==> src/rtl/cpu_pkg.sv <==
// ---------------------------------------------------------------------------
// cpu_pkg
//   Types shared between the register-writeback queue and the register file.
//   - REG_SEL_W / REG_DATA_W : register select and register data widths.
//   - wpos_e                 : write-position encoding (full word, low byte,
//                              high byte, illegal).
//   - wb_entry_t             : one queued writeback {rd, data, pos}.
// ---------------------------------------------------------------------------
package cpu_pkg;

    localparam int REG_SEL_W  = 3;
    localparam int REG_DATA_W = 16;

    typedef enum logic [1:0] {
        WPOS_FULL = 2'd0,
        WPOS_LOW  = 2'd1,
        WPOS_HIGH = 2'd2,
        WPOS_BAD  = 2'd3
    } wpos_e;

    typedef struct packed {
        logic [REG_SEL_W-1:0]  rd;
        logic [REG_DATA_W-1:0] data;
        wpos_e                 pos;
    } wb_entry_t;

endpackage

==> src/rtl/reg_writeback_if.sv <==
// ---------------------------------------------------------------------------
// reg_writeback_if
//   Result-source handshakes into the writeback queue.
//   ALU path : I_alu_valid, O_alu_ready, I_alu_rd, I_alu_data, I_alu_pos
//   Load path: I_mem_valid, O_mem_ready, I_mem_rd, I_mem_data, I_mem_pos
//   master : the producers (ALU / load unit)
//   slave  : the writeback queue
// ---------------------------------------------------------------------------
interface reg_writeback_if #(
    parameter int SEL_W  = 3,
    parameter int DATA_W = 16
);
    logic              I_alu_valid;
    logic              O_alu_ready;
    logic [SEL_W-1:0]  I_alu_rd;
    logic [DATA_W-1:0] I_alu_data;
    logic [1:0]        I_alu_pos;

    logic              I_mem_valid;
    logic              O_mem_ready;
    logic [SEL_W-1:0]  I_mem_rd;
    logic [DATA_W-1:0] I_mem_data;
    logic [1:0]        I_mem_pos;

    modport master (
        output I_alu_valid, I_alu_rd, I_alu_data, I_alu_pos,
        output I_mem_valid, I_mem_rd, I_mem_data, I_mem_pos,
        input  O_alu_ready, O_mem_ready
    );

    modport slave (
        input  I_alu_valid, I_alu_rd, I_alu_data, I_alu_pos,
        input  I_mem_valid, I_mem_rd, I_mem_data, I_mem_pos,
        output O_alu_ready, O_mem_ready
    );
endinterface

==> src/rtl/wb_fifo.sv <==
// ---------------------------------------------------------------------------
// wb_fifo
//   In-order DEPTH x wb_entry_t synchronous FIFO.
//   clk_i   : clock (rising edge)
//   rst_ni  : asynchronous active-low reset, empties the FIFO
//   push_i  : write entry_i at tail (ignored when full)
//   entry_i : entry to write
//   pop_i   : drop head (ignored when empty)
//   head_o  : current head entry (valid when !empty_o)
//   full_o  : DEPTH entries held
//   empty_o : no entries held
//   count_o : number of entries held
//   DEPTH must be a power of two so the pointers wrap naturally.
// ---------------------------------------------------------------------------
module wb_fifo
    import cpu_pkg::*;
#(
    parameter int DEPTH = 4
) (
    input  logic                   clk_i,
    input  logic                   rst_ni,
    input  logic                   push_i,
    input  wb_entry_t              entry_i,
    input  logic                   pop_i,
    output wb_entry_t              head_o,
    output logic                   full_o,
    output logic                   empty_o,
    output logic [$clog2(DEPTH):0] count_o
);

    localparam int AW = $clog2(DEPTH);

    wb_entry_t     mem_q [DEPTH];
    logic [AW-1:0] wr_ptr_q, wr_ptr_d;
    logic [AW-1:0] rd_ptr_q, rd_ptr_d;
    logic [AW:0]   count_q, count_d;
    logic          do_push, do_pop;

    assign full_o  = (count_q == (AW+1)'(DEPTH));
    assign empty_o = (count_q == '0);
    assign count_o = count_q;
    assign head_o  = mem_q[rd_ptr_q];

    assign do_push = push_i & ~full_o;
    assign do_pop  = pop_i & ~empty_o;

    always_comb begin
        wr_ptr_d = wr_ptr_q;
        rd_ptr_d = rd_ptr_q;
        count_d  = count_q;
        if (do_push) begin
            wr_ptr_d = wr_ptr_q + AW'(1);
        end
        if (do_pop) begin
            rd_ptr_d = rd_ptr_q + AW'(1);
        end
        case ({do_push, do_pop})
            2'b10:   count_d = count_q + (AW+1)'(1);
            2'b01:   count_d = count_q - (AW+1)'(1);
            default: count_d = count_q;
        endcase
    end

    always_ff @(posedge clk_i or negedge rst_ni) begin
        if (!rst_ni) begin
            wr_ptr_q <= '0;
            rd_ptr_q <= '0;
            count_q  <= '0;
        end else begin
            wr_ptr_q <= wr_ptr_d;
            rd_ptr_q <= rd_ptr_d;
            count_q  <= count_d;
        end
    end

    // Storage is data only; the pointers decide what is valid.
    always_ff @(posedge clk_i) begin
        if (do_push) begin
            mem_q[wr_ptr_q] <= entry_i;
        end
    end

endmodule

==> src/rtl/reg_writeback.sv <==
// ---------------------------------------------------------------------------
// reg_writeback
//   Writeback queue between the ALU / load result paths and the register-file
//   write port. Results are accepted over valid/ready (load has priority),
//   byte-lane shaped, buffered in order, and drained one per cycle while the
//   register file is enabled.
//
//   I_clk          : clock (rising edge)
//   I_reset_n      : asynchronous active-low reset
//   src            : reg_writeback_if.slave, ALU and load handshakes
//   I_rf_enable    : drain allowed when 1
//   O_rD_select    : register-file write select
//   O_rD_in        : register-file write data
//   O_rD_write     : one-cycle write strobe
//   O_rD_write_pos : register-file write position
//   O_count        : entries currently queued
//   O_pos_err      : one-cycle pulse when an illegal-pos entry is discarded
//   O_pending      : per-register pending-write mask
//
//   Optional feature macro: WB_PENDING_EN. When defined, O_pending is driven
//   from per-register counters of queued writes plus the write on the port
//   this cycle; when undefined, O_pending is tied to zero.
//
//   SEL_W / DATA_W must match cpu_pkg::REG_SEL_W / REG_DATA_W (entry type).
// ---------------------------------------------------------------------------
module reg_writeback
    import cpu_pkg::*;
#(
    parameter int DEPTH  = 4,
    parameter int DATA_W = REG_DATA_W,
    parameter int SEL_W  = REG_SEL_W
) (
    input  logic                   I_clk,
    input  logic                   I_reset_n,
    reg_writeback_if.slave         src,
    input  logic                   I_rf_enable,
    output logic [SEL_W-1:0]       O_rD_select,
    output logic [DATA_W-1:0]      O_rD_in,
    output logic                   O_rD_write,
    output logic [1:0]             O_rD_write_pos,
    output logic [$clog2(DEPTH):0] O_count,
    output logic                   O_pos_err,
    output logic [2**SEL_W-1:0]    O_pending
);

    // Byte writes arrive in data[7:0]; the high-byte case moves it up a lane
    // and the unused lane is forced to zero.
    function automatic logic [DATA_W-1:0] shape_data(input logic [DATA_W-1:0] d,
                                                     input wpos_e             pos);
        logic [DATA_W-1:0] r;
        case (pos)
            WPOS_LOW:  r = DATA_W'(d[7:0]);
            WPOS_HIGH: r = DATA_W'(d[7:0]) << 8;
            default:   r = d;
        endcase
        return r;
    endfunction

    wb_entry_t push_entry;
    wb_entry_t head;
    logic      full, empty;
    logic      mem_take, alu_take, push, pop;

    logic [SEL_W-1:0]  sel_q, sel_d;
    logic [DATA_W-1:0] data_q, data_d;
    logic [1:0]        wpos_q, wpos_d;
    logic              write_q, write_d;
    logic              err_q, err_d;

    // Readiness looks only at the pre-pop fill level, so a full queue never
    // accepts even if it drains on the same edge.
    assign src.O_mem_ready = I_reset_n & ~full;
    assign src.O_alu_ready = I_reset_n & ~full & ~src.I_mem_valid;

    assign mem_take = src.I_mem_valid & src.O_mem_ready;
    assign alu_take = src.I_alu_valid & src.O_alu_ready;
    assign push     = mem_take | alu_take;
    assign pop      = ~empty & I_rf_enable;

    always_comb begin
        push_entry = '0;
        if (mem_take) begin
            push_entry.rd   = src.I_mem_rd;
            push_entry.pos  = wpos_e'(src.I_mem_pos);
            push_entry.data = shape_data(src.I_mem_data, wpos_e'(src.I_mem_pos));
        end else if (alu_take) begin
            push_entry.rd   = src.I_alu_rd;
            push_entry.pos  = wpos_e'(src.I_alu_pos);
            push_entry.data = shape_data(src.I_alu_data, wpos_e'(src.I_alu_pos));
        end
    end

    wb_fifo #(
        .DEPTH (DEPTH)
    ) u_fifo (
        .clk_i   (I_clk),
        .rst_ni  (I_reset_n),
        .push_i  (push),
        .entry_i (push_entry),
        .pop_i   (pop),
        .head_o  (head),
        .full_o  (full),
        .empty_o (empty),
        .count_o (O_count)
    );

    // Output stage: a popped head becomes a one-cycle strobe. Illegal-pos
    // entries raise the error pulse instead and leave select/data/pos alone.
    always_comb begin
        write_d = 1'b0;
        err_d   = 1'b0;
        sel_d   = sel_q;
        data_d  = data_q;
        wpos_d  = wpos_q;
        if (pop) begin
            if (head.pos == WPOS_BAD) begin
                err_d = 1'b1;
            end else begin
                write_d = 1'b1;
                sel_d   = head.rd;
                data_d  = head.data;
                wpos_d  = head.pos;
            end
        end
    end

    always_ff @(posedge I_clk or negedge I_reset_n) begin
        if (!I_reset_n) begin
            write_q <= 1'b0;
            err_q   <= 1'b0;
            sel_q   <= '0;
            data_q  <= '0;
            wpos_q  <= '0;
        end else begin
            write_q <= write_d;
            err_q   <= err_d;
            sel_q   <= sel_d;
            data_q  <= data_d;
            wpos_q  <= wpos_d;
        end
    end

    assign O_rD_write     = write_q;
    assign O_pos_err      = err_q;
    assign O_rD_select    = sel_q;
    assign O_rD_in        = data_q;
    assign O_rD_write_pos = wpos_q;

`ifdef WB_PENDING_EN
    // One counter per register of legal writes still in the queue; a counter
    // can never exceed DEPTH, so it shares the count width.
    localparam int CW = $clog2(DEPTH) + 1;

    logic [CW-1:0] pend_cnt_q [2**SEL_W];
    logic [CW-1:0] pend_cnt_d [2**SEL_W];

    always_comb begin
        for (int i = 0; i < 2**SEL_W; i++) begin
            pend_cnt_d[i] = pend_cnt_q[i];
            if (push && push_entry.pos != WPOS_BAD && push_entry.rd == SEL_W'(i)) begin
                pend_cnt_d[i] = pend_cnt_d[i] + CW'(1);
            end
            if (pop && head.pos != WPOS_BAD && head.rd == SEL_W'(i)) begin
                pend_cnt_d[i] = pend_cnt_d[i] - CW'(1);
            end
        end
    end

    always_ff @(posedge I_clk or negedge I_reset_n) begin
        if (!I_reset_n) begin
            for (int i = 0; i < 2**SEL_W; i++) begin
                pend_cnt_q[i] <= '0;
            end
        end else begin
            for (int i = 0; i < 2**SEL_W; i++) begin
                pend_cnt_q[i] <= pend_cnt_d[i];
            end
        end
    end

    // The write on the port this cycle has not reached the register file
    // yet, so its target still counts as pending.
    always_comb begin
        O_pending = '0;
        for (int i = 0; i < 2**SEL_W; i++) begin
            O_pending[i] = (pend_cnt_q[i] != '0) | (write_q & (sel_q == SEL_W'(i)));
        end
    end
`else
    assign O_pending = '0;
`endif

endmodule

==> src/flat_wrapper.sv <==
// flat-port wrapper written by rule: the top's interface ports become plain ports
module reg_writeback_flat import cpu_pkg::*;
#(
    parameter int DEPTH  = 4,
    parameter int DATA_W = REG_DATA_W,
    parameter int SEL_W  = REG_SEL_W
)
  (I_clk, I_reset_n, I_rf_enable, O_rD_select, O_rD_in, O_rD_write, O_rD_write_pos, O_count, O_pos_err, O_pending, src_I_alu_valid, src_I_alu_rd, src_I_alu_data, src_I_alu_pos, src_I_mem_valid, src_I_mem_rd, src_I_mem_data, src_I_mem_pos, src_O_alu_ready, src_O_mem_ready);
  reg_writeback_if #(.SEL_W(SEL_W), .DATA_W(DATA_W)) src_i ();
  input  logic I_clk;
  input  logic I_reset_n;
  input  logic I_rf_enable;
  output logic [SEL_W-1:0] O_rD_select;
  output logic [DATA_W-1:0] O_rD_in;
  output logic O_rD_write;
  output logic [1:0] O_rD_write_pos;
  output logic [$clog2(DEPTH):0] O_count;
  output logic O_pos_err;
  output logic [2**SEL_W-1:0] O_pending;
  input wire logic [$bits(src_i.I_alu_valid)-1:0] src_I_alu_valid;
  input wire logic [$bits(src_i.I_alu_rd)-1:0] src_I_alu_rd;
  input wire logic [$bits(src_i.I_alu_data)-1:0] src_I_alu_data;
  input wire logic [$bits(src_i.I_alu_pos)-1:0] src_I_alu_pos;
  input wire logic [$bits(src_i.I_mem_valid)-1:0] src_I_mem_valid;
  input wire logic [$bits(src_i.I_mem_rd)-1:0] src_I_mem_rd;
  input wire logic [$bits(src_i.I_mem_data)-1:0] src_I_mem_data;
  input wire logic [$bits(src_i.I_mem_pos)-1:0] src_I_mem_pos;
  output wire logic [$bits(src_i.O_alu_ready)-1:0] src_O_alu_ready;
  output wire logic [$bits(src_i.O_mem_ready)-1:0] src_O_mem_ready;
  assign src_i.I_alu_valid = src_I_alu_valid;
  assign src_i.I_alu_rd = src_I_alu_rd;
  assign src_i.I_alu_data = src_I_alu_data;
  assign src_i.I_alu_pos = src_I_alu_pos;
  assign src_i.I_mem_valid = src_I_mem_valid;
  assign src_i.I_mem_rd = src_I_mem_rd;
  assign src_i.I_mem_data = src_I_mem_data;
  assign src_i.I_mem_pos = src_I_mem_pos;
  assign src_O_alu_ready = src_i.O_alu_ready;
  assign src_O_mem_ready = src_i.O_mem_ready;
  reg_writeback #(.DEPTH(DEPTH), .DATA_W(DATA_W), .SEL_W(SEL_W)) u_core (.I_clk(I_clk), .I_reset_n(I_reset_n), .src(src_i), .I_rf_enable(I_rf_enable), .O_rD_select(O_rD_select), .O_rD_in(O_rD_in), .O_rD_write(O_rD_write), .O_rD_write_pos(O_rD_write_pos), .O_count(O_count), .O_pos_err(O_pos_err), .O_pending(O_pending));
endmodule
==> config.mk <==
export PLATFORM = ihp-sg13g2
export DESIGN_NAME = reg_writeback_flat
export DESIGN_NICKNAME = d
export VERILOG_FILES = /design/src/rtl/cpu_pkg.sv /design/src/rtl/reg_writeback_if.sv /design/src/rtl/wb_fifo.sv /design/src/rtl/reg_writeback.sv /design/src/flat_wrapper.sv
export SDC_FILE = /design/constraint.sdc
export NUM_CORES = 1
export LEC_CHECK = 0
export BUFFER_PORTS_ARGS = -buffer_cell sg13g2_buf_4
export CAP_MARGIN = 20
export CORE_AREA = 18 18 169 172
export CTS_CLUSTER_DIAMETER = 100
export DETAILED_ROUTE_END_ITERATION = 6
export DIE_AREA = 0 0 187 190
export PLACE_DENSITY = 0.66
export SYNTH_ARGS = -nofsm -noshare
export SYNTH_HDL_FRONTEND = slang
export SYNTH_SLANG_ARGS = --single-unit
==> constraint.sdc <==
create_clock -name I_clk -period 3.5 [get_ports I_clk]
set_clock_uncertainty 0.15 [all_clocks]
set_input_delay 0.35 -clock I_clk [delete_from_list [all_inputs] [get_ports I_clk]]
set_output_delay 0.35 -clock I_clk [all_outputs]
set_load 0.1 [all_outputs]
======== Yosys cells after proc, flatten, opt, wreduce, memory -nomap -nowiden ========
Memories as Yosys holds them, arrays and structs flattened.
Cells that the tools add are included.
operators by class
  $add $sub $neg .......................... 4
  eq/ne operators ......................... 8
  mux-type cells .......................... 11
  bitwise logic cells ..................... 12
  reduce and logical (&&, ||, !) cells .... 3
operators by type and width
  operator                                           number
  one-hot mux 16 bit (2 select lines)                2
  two-way mux 21 bit                                 2
  == test 2 bit (second input constant)              4
  bitwise AND 1 bit                                  7
  == test 2 x 1 -> 1 bit (second input constant)     3
  two-way mux 1 bit                                  6
  one-hot mux 3 bit (2 select lines)                 1
  adder 2 x 1 -> 2 bit (second input constant)       2
  NOT 1 bit                                          4
  adder 3 x 1 -> 3 bit (second input constant)       1
  == test 3 bit (second input constant)              1
  zero test 3 bit                                    1
  subtractor 3 x 1 -> 3 bit (second input constant)  1
  AND reduction 2 bit                                1
  nonzero test 2 bit                                 1
  bitwise OR 1 bit                                   1
word-level totals
  register bits ........................... 30
  RAM bits ................................ 84
  bits of input ports ..................... 47
  memories ................................ 1
memories
  name                 depth  bits a word  read ports  clocked after memory_dff  wr ports  RTL line       source
  u_core.u_fifo.mem_q  4      21           1           0                         1         wb_fifo.sv:33  wb_entry_t mem_q [DEPTH];

======== Logic depth before layout (Yosys ltp) ========
Gate-level depths: netlist of the first run.
  depth in word-level cells ............... 9
  gate-level depth with buffers ........... 9
  mapped depth without buffers ............ 5

======== Cells and area by module ========
A second synthesis of the first run with hierarchy kept.
unflattened totals
  cells, all modules ...................... 414
  area, all modules ....................... 10,094.8 um^2
by module, submodules not included
  module         times used  cells an instance  area each (um^2)  seq. area each (um^2)
  wb_fifo        1           253                7,475.3           4,458.0
  reg_writeback  1           161                2,619.5           1,126.7

======== Least setup slack after synthesis of the first run ========
OpenSTA, ideal clock, no wires.
  path kind ............................... register to output
  start ................................... register u_core.u_fifo.count_q[0], in the netlist u_core.u_fifo.count_o[0]
  end ..................................... output src_O_alu_ready
  data arrival time ....................... 1.553 ns
  required time ........................... 3.000 ns
  slack ................................... 1.447 ns
  cell stages (with the launch flop) ...... 5
  buffers on the path ..................... 1
  cells stage by stage .................... dfrbpq_1 -> buf_8 -> nor2_2 -> a21oi_2 -> and2_1
on the way
  word-level cells in the longest chain between the ends .. 4
RTL lines
  what                      RTL line             source
  start: declaration        wb_fifo.sv:36        logic [AW:0] count_q, count_d;
  start signal: assignment  wb_fifo.sv:72        count_q <= count_d;
  == test 3 bit             wb_fifo.sv:39        assign full_o = (count_q == (AW+1)'(DEPTH));
  NOT 1 bit                 --
  bitwise AND 1 bit         --
  net src_O_mem_ready       flat_wrapper.sv:29   output wire logic [$bits(src_i.O_mem_ready)-1:0] src_O_mem_ready;
  bitwise AND 1 bit         reg_writeback.sv:73  assign src.O_alu_ready = I_reset_n & ~full & ~src.I_mem_valid;
  end: declaration          flat_wrapper.sv:28   output wire logic [$bits(src_i.O_alu_ready)-1:0] src_O_alu_ready;
The timed path passes the listed nets, and every way through them passes these cells.

======== Final worst setup path of the first run ========
  start ................................... register u_core.u_fifo.count_q[0], in the netlist u_core.u_fifo.count_o[0]
  end ..................................... memory u_core.u_fifo.mem_q[2][5] in the netlist's numbering
on the way
  word-level cells in the longest chain between the ends .. 9
RTL lines
  what                                     RTL line                                                 source
  == test 3 bit (*)                        wb_fifo.sv:39
  NOT 1 bit (*)                            wb_fifo.sv:44, reg_writeback.sv:72, reg_writeback.sv:73
  bitwise AND 1 bit                        reg_writeback.sv:72, reg_writeback.sv:73
  bitwise AND 1 bit                        reg_writeback.sv:73
  bitwise AND 1 bit                        reg_writeback.sv:76                                      assign alu_take = src.I_alu_valid & src.O_alu_ready;
  bitwise OR 1 bit                         reg_writeback.sv:77                                      assign push = mem_take | alu_take;
  bitwise AND 1 bit                        wb_fifo.sv:44                                            assign do_push = push_i & ~full_o;
  two-way mux 1 bit                        wb_fifo.sv:78                                            if (do_push) begin
  two-way mux 1 bit (not written as such)  wb_fifo.sv:79                                            mem_q[wr_ptr_q] <= entry_i;
  end: declaration                         wb_fifo.sv:33
Mark *: on every way between the ends. The rest lies on a longest branch, timed or not.

==> results.toml, run 1 <==
[clock_network]
cts_hold_buf = 0
ctsHtreeMaxLevel = 5
clockRootBuffer = "buf_8"
cts_tree = "built"
cts_max_path_buffers = 3
cts_buffers = 49
cts_sinks = 114
post_cts.repair.setup_buffers = 0
cts-resized-gates = 0
clk_latency_ps = 370
clkTransAtPathRegs_ps = 20

[routing]
first_iter_violations = 202
drt_wl_total_um = 19900
vias = 4158
ant_nets = 0
dr.pass1.iters = 4
vias_per_cell = 5.80
drc = 0
routedWlPerCell_um = 27.7

[placed_design]
dp_hpwl_um = 15300
place_congestion = 0.547
dpl_worst_slack_ps = 1240
dpl_cell_area_um2 = 11500
port_buffers = 74

[sta]
fmax_mhz = 463
setup_viol_count_final = 0
post-route-period-util = 0.617
tns_ps = 0
max-slew-margin-rel = 0.796
report.final.slew_viol_count = 0
finalWorstSetupSlack_ps = 1340
finalCriticalPeriod_ps = 2160
rsz0062_at_grt = "false"
hold_viol = 0
drv_fanout = 1
tightest_slew_ps = 512

[die]
initial_utilization = 0.439
die_y_um = 190
taps = 0
core-area_um2 = 22800
rows = 40
die_w_um = 187
num_io_pins = 83
design.die.area_um2 = 35500

[setup_path]
cp.arrival_ps = 2230
critPathCaptureType = "register"
path_class = "reg2reg"
crit_required_ps = 3570
critPathLaunchType = "register"
cp_max_fo = 8

[finish]
nFillCells = 1185
post-route-cell-area_um2 = 13100
final_nets = 752
syn_to_final_growth_pct = 30.5
antenna_cells = 0
final_util = 0.573
drive_gt1_frac = 0.181

[logic_synthesis]
yosys-top-cells-area = "dfrbpq_1, mux4_1, o21ai_1"
yosysUniqueCellTypes = 31
yosysMostFrequentCell = "dfrbpq_1"
seq_area_frac_synth = 0.558
syn_area_um2 = 10000
yosysTopAreaCell = "dfrbpq_1"
yosysTopAreaCellShare = 0.558
ys_warn_count = 1
ys.flop_type = "dfrbpq_1"
syn-mean-instance-area_um2 = 20.2
netlist_instances = 495
yosys-top-cells-count = "dfrbpq_1, nand2_1, o21ai_1"
ys_ff_latch = 114

[outcome]
status = "finished with violations"
failed_checks = "fanout limit"

[hold_path]
hold_path_class = "in2async"

[flow_run]
max_cap_viol_count = 0

[power_and_ir_drop]
p_per_area_nw_per_um2 = 469
p_leak_nw = 708
vdd.ir_drop.worst_mv = 4.96
totalPowerFinal_w = 0.00612

[grt]
grt_pass1_vias = 4491
grtUsagemetal3 = 0.131
gr-total-overflow = 0
metal4_usage = 0
grt_max_degree = 17
grtUsageTotal = 0.0774
antenna_found_initial = 0
grt_util_metal2 = 0.183
top_usage_layer = "Metal2"
grt_pass1_wl_um = 31200
## placed cells by master, fill, tap and decap left out, drive strengths merged, types with 4 or more instances in the layout
cell    netlist  layout
a21oi        13      13
a22oi        29      29
buf          47     165
dfrbpq      114     114
inv          15      29
mux2         36      36
mux4         21      21
nand2        88      88
nor2         19      19
nor2b         4       4
o21ai        85      85
tiehi         1      84
tielo         1       8
## state kept, by name (all words and copies together), names as in the netlist
signal and flops:
u_core.u_fifo.mem_q 84, u_core.O_rD_in 16, u_core.O_rD_select 3, u_core.u_fifo.count_o 3, u_core.O_rD_write_pos 2, u_core.u_fifo.rd_ptr_q 2, u_core.u_fifo.wr_ptr_q 2, u_core.O_pos_err 1
u_core.O_rD_write 1
## routing by layer
metal / routed length, um / vias to the layer above / part of all wire
Metal5: 0 / - / 0
Metal4: 547 / 0 / 0.028
Metal3: 9130 / 78 / 0.46
Metal2: 10200 / 1896 / 0.51
Metal1: - / 2184 / -
## cells by family after synthesis
kind of cell | Yosys count | synth area share
AOI/OAI and AO/OA | 130 | 0.126
xor gates and xnor gates | 5 | 0.00726
buffers and inverters | 62 | 0.0646
DFF | 114 | 0.558
muxes | 57 | 0.145
other | 2 | 0.00145
and+or+nand+nor | 125 | 0.0967
## layout make-up
cell class | count | area (um^2) | share of cell area
clock inverter | 14 | 76.2 | 0.00584
multi-input combinational | 317 | 3760 | 0.288
inverter | 15 | 81.6 | 0.00626
timing repair buffer | 116 | 1380 | 0.106
sequential | 114 | 5580 | 0.428
clock buffer | 49 | 1500 | 0.115
tie | 92 | 668 | 0.0512
## final timing paths
| check | end | cells past startpoint | startpoint | slack [ps] |
|---|---|---|---|---|
| max in group asynchronous | u_core.O_rD_in[11]$_DFFE_PN0P_ | 3 | I_reset_n | 2630 |
| worst min register to register | u_core.u_fifo.mem_q[3][1]$_DFFE_PP_ | 2 | u_core.u_fifo.mem_q[3][1]$_DFFE_PP_ | 130 |
| min in group I_clk | u_core.O_pos_err$_DFF_PN0_ | 3 | I_rf_enable | 110 |
| worst max register to register | u_core.u_fifo.mem_q[2][5]$_DFFE_PP_ | 7 | u_core.u_fifo.count_o[0]$_DFFE_PN0P_ | 1340 |
| worst max-delay path | u_core.u_fifo.mem_q[2][5]$_DFFE_PP_ | 7 | u_core.u_fifo.count_o[0]$_DFFE_PN0P_ | 1340 |
| worst min-delay path | u_core.O_pos_err$_DFF_PN0_ | 1 | I_reset_n | 40 |
## where the power goes
| group | switching (W) | internal (W) | total (W) |
|---|---|---|---|
| combinational | 0.000786 | 0.000658 | 0.00144 |
| clock | 0.000528 | 0.00136 | 0.00189 |
| sequential | 0.000213 | 0.00257 | 0.00278 |
## worst max-delay path: stages (launching register included)
cell,delay [ps]
dfrbpq_1,240
nor2_2,100
a221oi_1,440
nand3b_1,420
buf_1,190
buf_1,170
buf_1,190
o21ai_1,120
## per-stage QoR
step           hold slack, ps  std cells
6_report                 44.6        717
5_1_grt                  25.4        717
4_1_cts                  30.0        717
3_5_place_dp              126        654
3_3_place_gp              121        654
2_1_floorplan             112        585
Note: power is estimated with default switching activity, not from simulation.
==> run 2: changes to the inputs <==
Clock period 3.5 ns to 2 ns, I/O delays scaled along.
==> results.toml, run 2 (synthesis results as in run 1) <==
[outcome]
status = "finished with violations"
failed_checks = "fanout limit"

[die]
initial_utilization = 0.439
num_io_pins = 83
die_w_um = 187
rows = 40
die_y_um = 190
design.die.area_um2 = 35500
core-area_um2 = 22800
taps = 0

[hold_path]
min_path_cells = 3
hold_path_class = "in2reg"
min_to = "u_core.u_fifo.mem_q[1][2]$_DFFE_PP_"
worstHoldStart = "src_I_alu_data[0]"

[routing]
first_iter_violations = 197
drc = 0
ant_nets = 0
vias_per_cell = 5.84
vias = 4244
drt_wl_total_um = 20800
routedWlPerCell_um = 28.6
dr.pass1.iters = 4

[setup_path]
cp.depth = 7
cp.arrival_ps = 1860
slowest_stage = "nand3_1"
rr_endpoint = "u_core.u_fifo.mem_q[3][12]$_DFFE_PP_"
crit_family = "simple AND/OR/NAND/NOR gates"
worstReg2RegStart = "u_core.u_fifo.count_o[0]$_DFFE_PN0P_"
rrSetupSlack_ps = 220
path_class = "reg2reg"
path_cells = "nor2_2 > a221oi_1 > nand3_1 > buf_2 > buf_1 > nand2_1 > o21ai_1"
slowest_delay_ps = 330
cp_max_fo = 8
cp_num_buf_inv = 2
worstRegToRegCells = 7
crit_required_ps = 2080
critPathLaunchType = "register"
critPathCaptureType = "register"

[sta]
tns_ps = 0
drv_fanout = 1
report.final.slew_viol_count = 0
fmax_mhz = 563
max-slew-margin-rel = 0.822
setup_viol_count_final = 0
finalCriticalPeriod_ps = 1780
post-route-period-util = 0.888
hold_viol = 0
rsz0062_at_grt = "false"
tightest_slew_ps = 447

[grt]
grt_pass1_vias = 4437
gr-total-overflow = 0
antenna_found_initial = 0
grt_pass1_wl_um = 31700
grt_max_degree = 17
grtUsageTotal = 0.0799

[finish]
largest-register = "u_core.u_fifo.mem_q"
final_common_cell = "dfrbpq_1"
final_nets = 762
drive_gt1_frac = 0.197
final_util = 0.579
largest_reg_flops = 84
antenna_cells = 0
final_cell_mix = "dfrbpq_1, nand2_1, o21ai_1"
syn_to_final_growth_pct = 32.0

[placed_design]
port_buffers = 74
place_congestion = 0.546
dp_hpwl_um = 15700

[clock_network]
cts_tree = "built"
post_cts.repair.setup_buffers = 0
clk_latency_ps = 370
clkTransAtPathRegs_ps = 20
ctsHtreeMaxLevel = 5
cts_sinks = 114
cts_max_path_buffers = 3
clockRootBuffer = "buf_8"
cts_buffers = 49

[power_and_ir_drop]
vdd.ir_drop.worst_mv = 6.93
p_per_area_nw_per_um2 = 814
p_leak_nw = 703

[flow_run]
max_cap_viol_count = 0
[run 2: cell count changes in the layout (fill, tap and decap cells not counted)]
| cell | previous run | this run |
|---|---|---|
| buf_1 | 42 | 35 |
| buf_2 | 0 | 10 |
| buf_4 | 74 | 77 |
| dlygate4sd3_1 | 0 | 4 |
[run 2: metrics by stage]
stage          instance area (um^2)  instances  hold slack [ps]  total power, W  setup WS (ps)
2_1_floorplan                 10700        585              112         0.00682           66.1
3_3_place_gp                  11600        660              121         0.00737            316
3_5_place_dp                  11600        660              127         0.00745            255
4_1_cts                       13200        727             9.46          0.0108            257
5_1_grt                       13200        727             16.4          0.0112            126
6_report                      13200        727             24.9          0.0107            223
[run 2: worst max-delay path by stage]
stage | start | endpoint | slack (ps)
final | u_core.u_fifo.count_o[0]$_DFFE_PN0P_ | u_core.u_fifo.mem_q[3][12]$_DFFE_PP_ | 220
after global routing | u_core.u_fifo.count_o[0]$_DFFE_PN0P_ | u_core.u_fifo.mem_q[3][12]$_DFFE_PP_ | 130
after CTS | u_core.u_fifo.rd_ptr_q[0]$_DFFE_PN0P_ | u_core.O_rD_in[10]$_DFFE_PN0P_ | 260
after detailed placement | u_core.u_fifo.rd_ptr_q[0]$_DFFE_PN0P_ | u_core.O_rD_in[10]$_DFFE_PN0P_ | 260
after global placement | src_I_mem_valid | u_core.u_fifo.mem_q[3][13]$_DFFE_PP_ | 320
after floorplan | u_core.u_fifo.count_o[0]$_DFFE_PN0P_ | u_core.u_fifo.mem_q[0][19]$_DFFE_PP_ | 70
[run 2: layout make-up]
type | instances | area [um^2]
Sequential cell | 114 | 5580
Tie cell | 92 | 668
Clock inverter | 14 | 76.2
Clock buffer | 49 | 1500
Multi-Input combinational cell | 317 | 3760
Timing Repair Buffer | 126 | 1530
Fill cell | 1178 | 9590
Inverter | 15 | 81.6
[run 2: timing repair]
item | 4_1_cts | 5_1_grt
endpoints found under the hold margin | 5 | 0
hold buffers | 4 | 0
resized for setup | 0 | 0
[run 2: tightest hold or removal path, cell delays in order]
cell,delay (ps)
buf_4,70
a22oi_1,160
o21ai_1,80
[run 2: where the power goes]
part,switching [W],internal [W]
sequential,0.000400,0.00449
clock,0.000931,0.00239
combinational,0.00136,0.00118
total,0.00269,0.00806
[run 2: metal layers]
layer | global-route usage | routed length (um) | up-vias
Metal1 | - | - | 2211
Metal2 | 0.187 | 10600 | 1959
Metal5 | 0 | 0 | -
Metal4 | 0.00332 | 602 | 0
Metal3 | 0.134 | 9620 | 74
==> run 3: changes to the inputs <==
Clock period 2 ns to 1.8 ns, I/O delays scaled along.
==> results.toml, run 3 (synthesis results as in run 1) <==
[hold_path]
min_to = "u_core.u_fifo.mem_q[1][7]$_DFFE_PP_"
min_path_cells = 3
hold_path_class = "in2reg"
worstHoldStart = "src_I_alu_data[5]"

[setup_path]
crit_path_frequent_cell = "buf_1"
path_cells = "dlygate4sd3_1 > buf_4 > inv_1 > a221oi_1 > nand3b_1 > buf_1 > buf_1 > o21ai_1"
critPathLaunchType = "primary input"
cp.depth = 8
cp_max_fo = 8
cp.arrival_ps = 1660
rr_endpoint = "u_core.u_fifo.mem_q[2][19]$_DFFE_PP_"
worstReg2RegStart = "u_core.u_fifo.count_o[0]$_DFFE_PN0P_"
rrSetupSlack_ps = 210
critPathCaptureType = "register"
cp_num_buf_inv = 5
worstRegToRegCells = 6
path_class = "in2reg"
crit_required_ps = 1870
slowest_delay_ps = 350
crit_family = "buffers and inverters"
slowest_stage = "dlygate4sd3_1"

[power_and_ir_drop]
vdd.ir_drop.worst_mv = 12.5
p_per_area_nw_per_um2 = 899
power.share.sequential = 0.453
intPower_w = 0.00897
power_switching_w = 0.00298
p_leak_nw = 698
power_frac_clock = 0.308
netSwitchingFraction = 0.249
pwr-share-comb = 0.238

[grt]
grt_max_degree = 17
antenna_found_initial = 0
grt_pass1_vias = 4412
gr-total-overflow = 0
grt_pass1_wl_um = 31100
grtUsageTotal = 0.0777

[finish]
final_common_cell = "dfrbpq_1"
seq_area_um2 = 5590
multi_input_area_um2 = 3760
nFillCells = 1182
drive_gt1_frac = 0.190
final_nets = 770
post-route-cell-area_um2 = 13300
antenna_cells = 0
largest_reg_flops = 84
largest-register = "u_core.u_fifo.mem_q"
syn_to_final_growth_pct = 32.8
final_cell_mix = "dfrbpq_1, nand2_1, o21ai_1"

[routing]
first_iter_violations = 190
wl_metal2_um = 10800
drt_wl_total_um = 20400
routed-wl-metal3_um = 9250
vias_per_cell = 5.74
routedWlPerCell_um = 27.8
drc = 0
ant_nets = 0
vias = 4219
dr.pass1.iters = 4
routed-wl-metal4_um = 403

[sta]
finalWorstSetupSlack_ps = 206
hold_ws_ps = 16.6
post-route-period-util = 0.885
tns_ps = 0
hold_viol = 0
max-slew-margin-rel = 0.858
tightest_slew_ps = 356
drv_fanout = 1
report.final.slew_viol_count = 0
rsz0062_at_grt = "false"
setup_viol_count_final = 0
fmax_mhz = 627
finalCriticalPeriod_ps = 1590

[die]
taps = 0
design.die.area_um2 = 35500
rows = 40
initial_utilization = 0.439
core-area_um2 = 22800
die_w_um = 187
num_io_pins = 83
die_y_um = 190

[clock_network]
cts_buffers = 49
clkTransAtPathRegs_ps = 20
cts_tree = "built"
clk_latency_ps = 370
cts_max_path_buffers = 3
cts_sinks = 114
clockRootBuffer = "buf_8"
ctsHtreeMaxLevel = 5

[placed_design]
dpl_worst_slack_ps = 186
port_buffers = 74
place_congestion = 0.540
dp_hpwl_um = 15700
dpl_cell_area_um2 = 11600

[outcome]
status = "finished with violations"
failed_checks = "fanout limit"

[flow_run]
max_cap_viol_count = 0
==> run 3: cell count changes in the layout (fill, tap and decap cells not counted) <==
cell	change
dfrbpq_1	-2
buf_2	-6
buf_4	+1
dfrbpq_2	+2
buf_1	+10
dlygate4sd3_1	+3
==> run 3: how the worst max path moves through the flow <==
stage	startpoint	to	slack (ps)
2_1_floorplan	u_core.u_fifo.count_o[2]$_DFFE_PN0P_	u_core.u_fifo.mem_q[0][20]$_DFFE_PP_	10
3_3_place_gp	u_core.u_fifo.rd_ptr_q[0]$_DFFE_PN0P_	u_core.O_rD_in[9]$_DFFE_PN0P_	190
3_5_place_dp	u_core.u_fifo.rd_ptr_q[0]$_DFFE_PN0P_	u_core.O_rD_in[10]$_DFFE_PN0P_	190
4_1_cts	u_core.u_fifo.rd_ptr_q[0]$_DFFE_PN0P_	u_core.O_rD_in[10]$_DFFE_PN0P_	180
5_1_grt	u_core.u_fifo.count_o[0]$_DFFE_PN0P_	u_core.u_fifo.mem_q[2][19]$_DFFE_PP_	110
6_report	src_I_alu_valid	u_core.u_fifo.mem_q[2][19]$_DFFE_PP_	210
==> run 3: metrics by stage <==
step                utilization  cells  total power [W]
floorplan                     -    585          0.00758
global placement          0.509    665          0.00820
detailed placement        0.509    665          0.00829
CTS                       0.583    735           0.0120
global route              0.583    735           0.0124
finish                    0.583    735           0.0119
==> run 3: worst min-delay path: stages <==
cell and delay, ps:
buf_4 60, a22oi_1 170, o21ai_1 90
==> run 3: power by group through the flow <==
stage | registers [W] | logic, W | clock network [W]
6_report | 0.00541 | 0.00285 | 0.00369
5_1_grt | 0.00550 | 0.00306 | 0.00385
4_1_cts | 0.00542 | 0.00287 | 0.00371
3_5_place_dp | 0.00545 | 0.00284 | 0
3_3_place_gp | 0.00542 | 0.00278 | 0
2_1_floorplan | 0.00577 | 0.00181 | 0
==> run 3: layout make-up <==
class | count | area share
multi-input combinational | 317 | 0.283
tie | 92 | 0.0503
sequential | 114 | 0.421
clock buffer | 49 | 0.113
timing repair buffer | 134 | 0.121
inverter | 15 | 0.00614
clock inverter | 14 | 0.00574
==> run 3: what timing repair did <==
action,4_1_cts,5_1_grt
gates resized for setup,0,0
hold buffers,7,0
setup buffers,0,0
endpoints found under the hold margin,10,0
==> run 3: per-layer routing <==
metal	vias to the layer above	share of wire	GRT usage
Metal1	2218	-	-
Metal2	1939	0.53	0.188
Metal3	62	0.45	0.128
Metal4	0	0.020	0.000369
Metal5	-	0	0
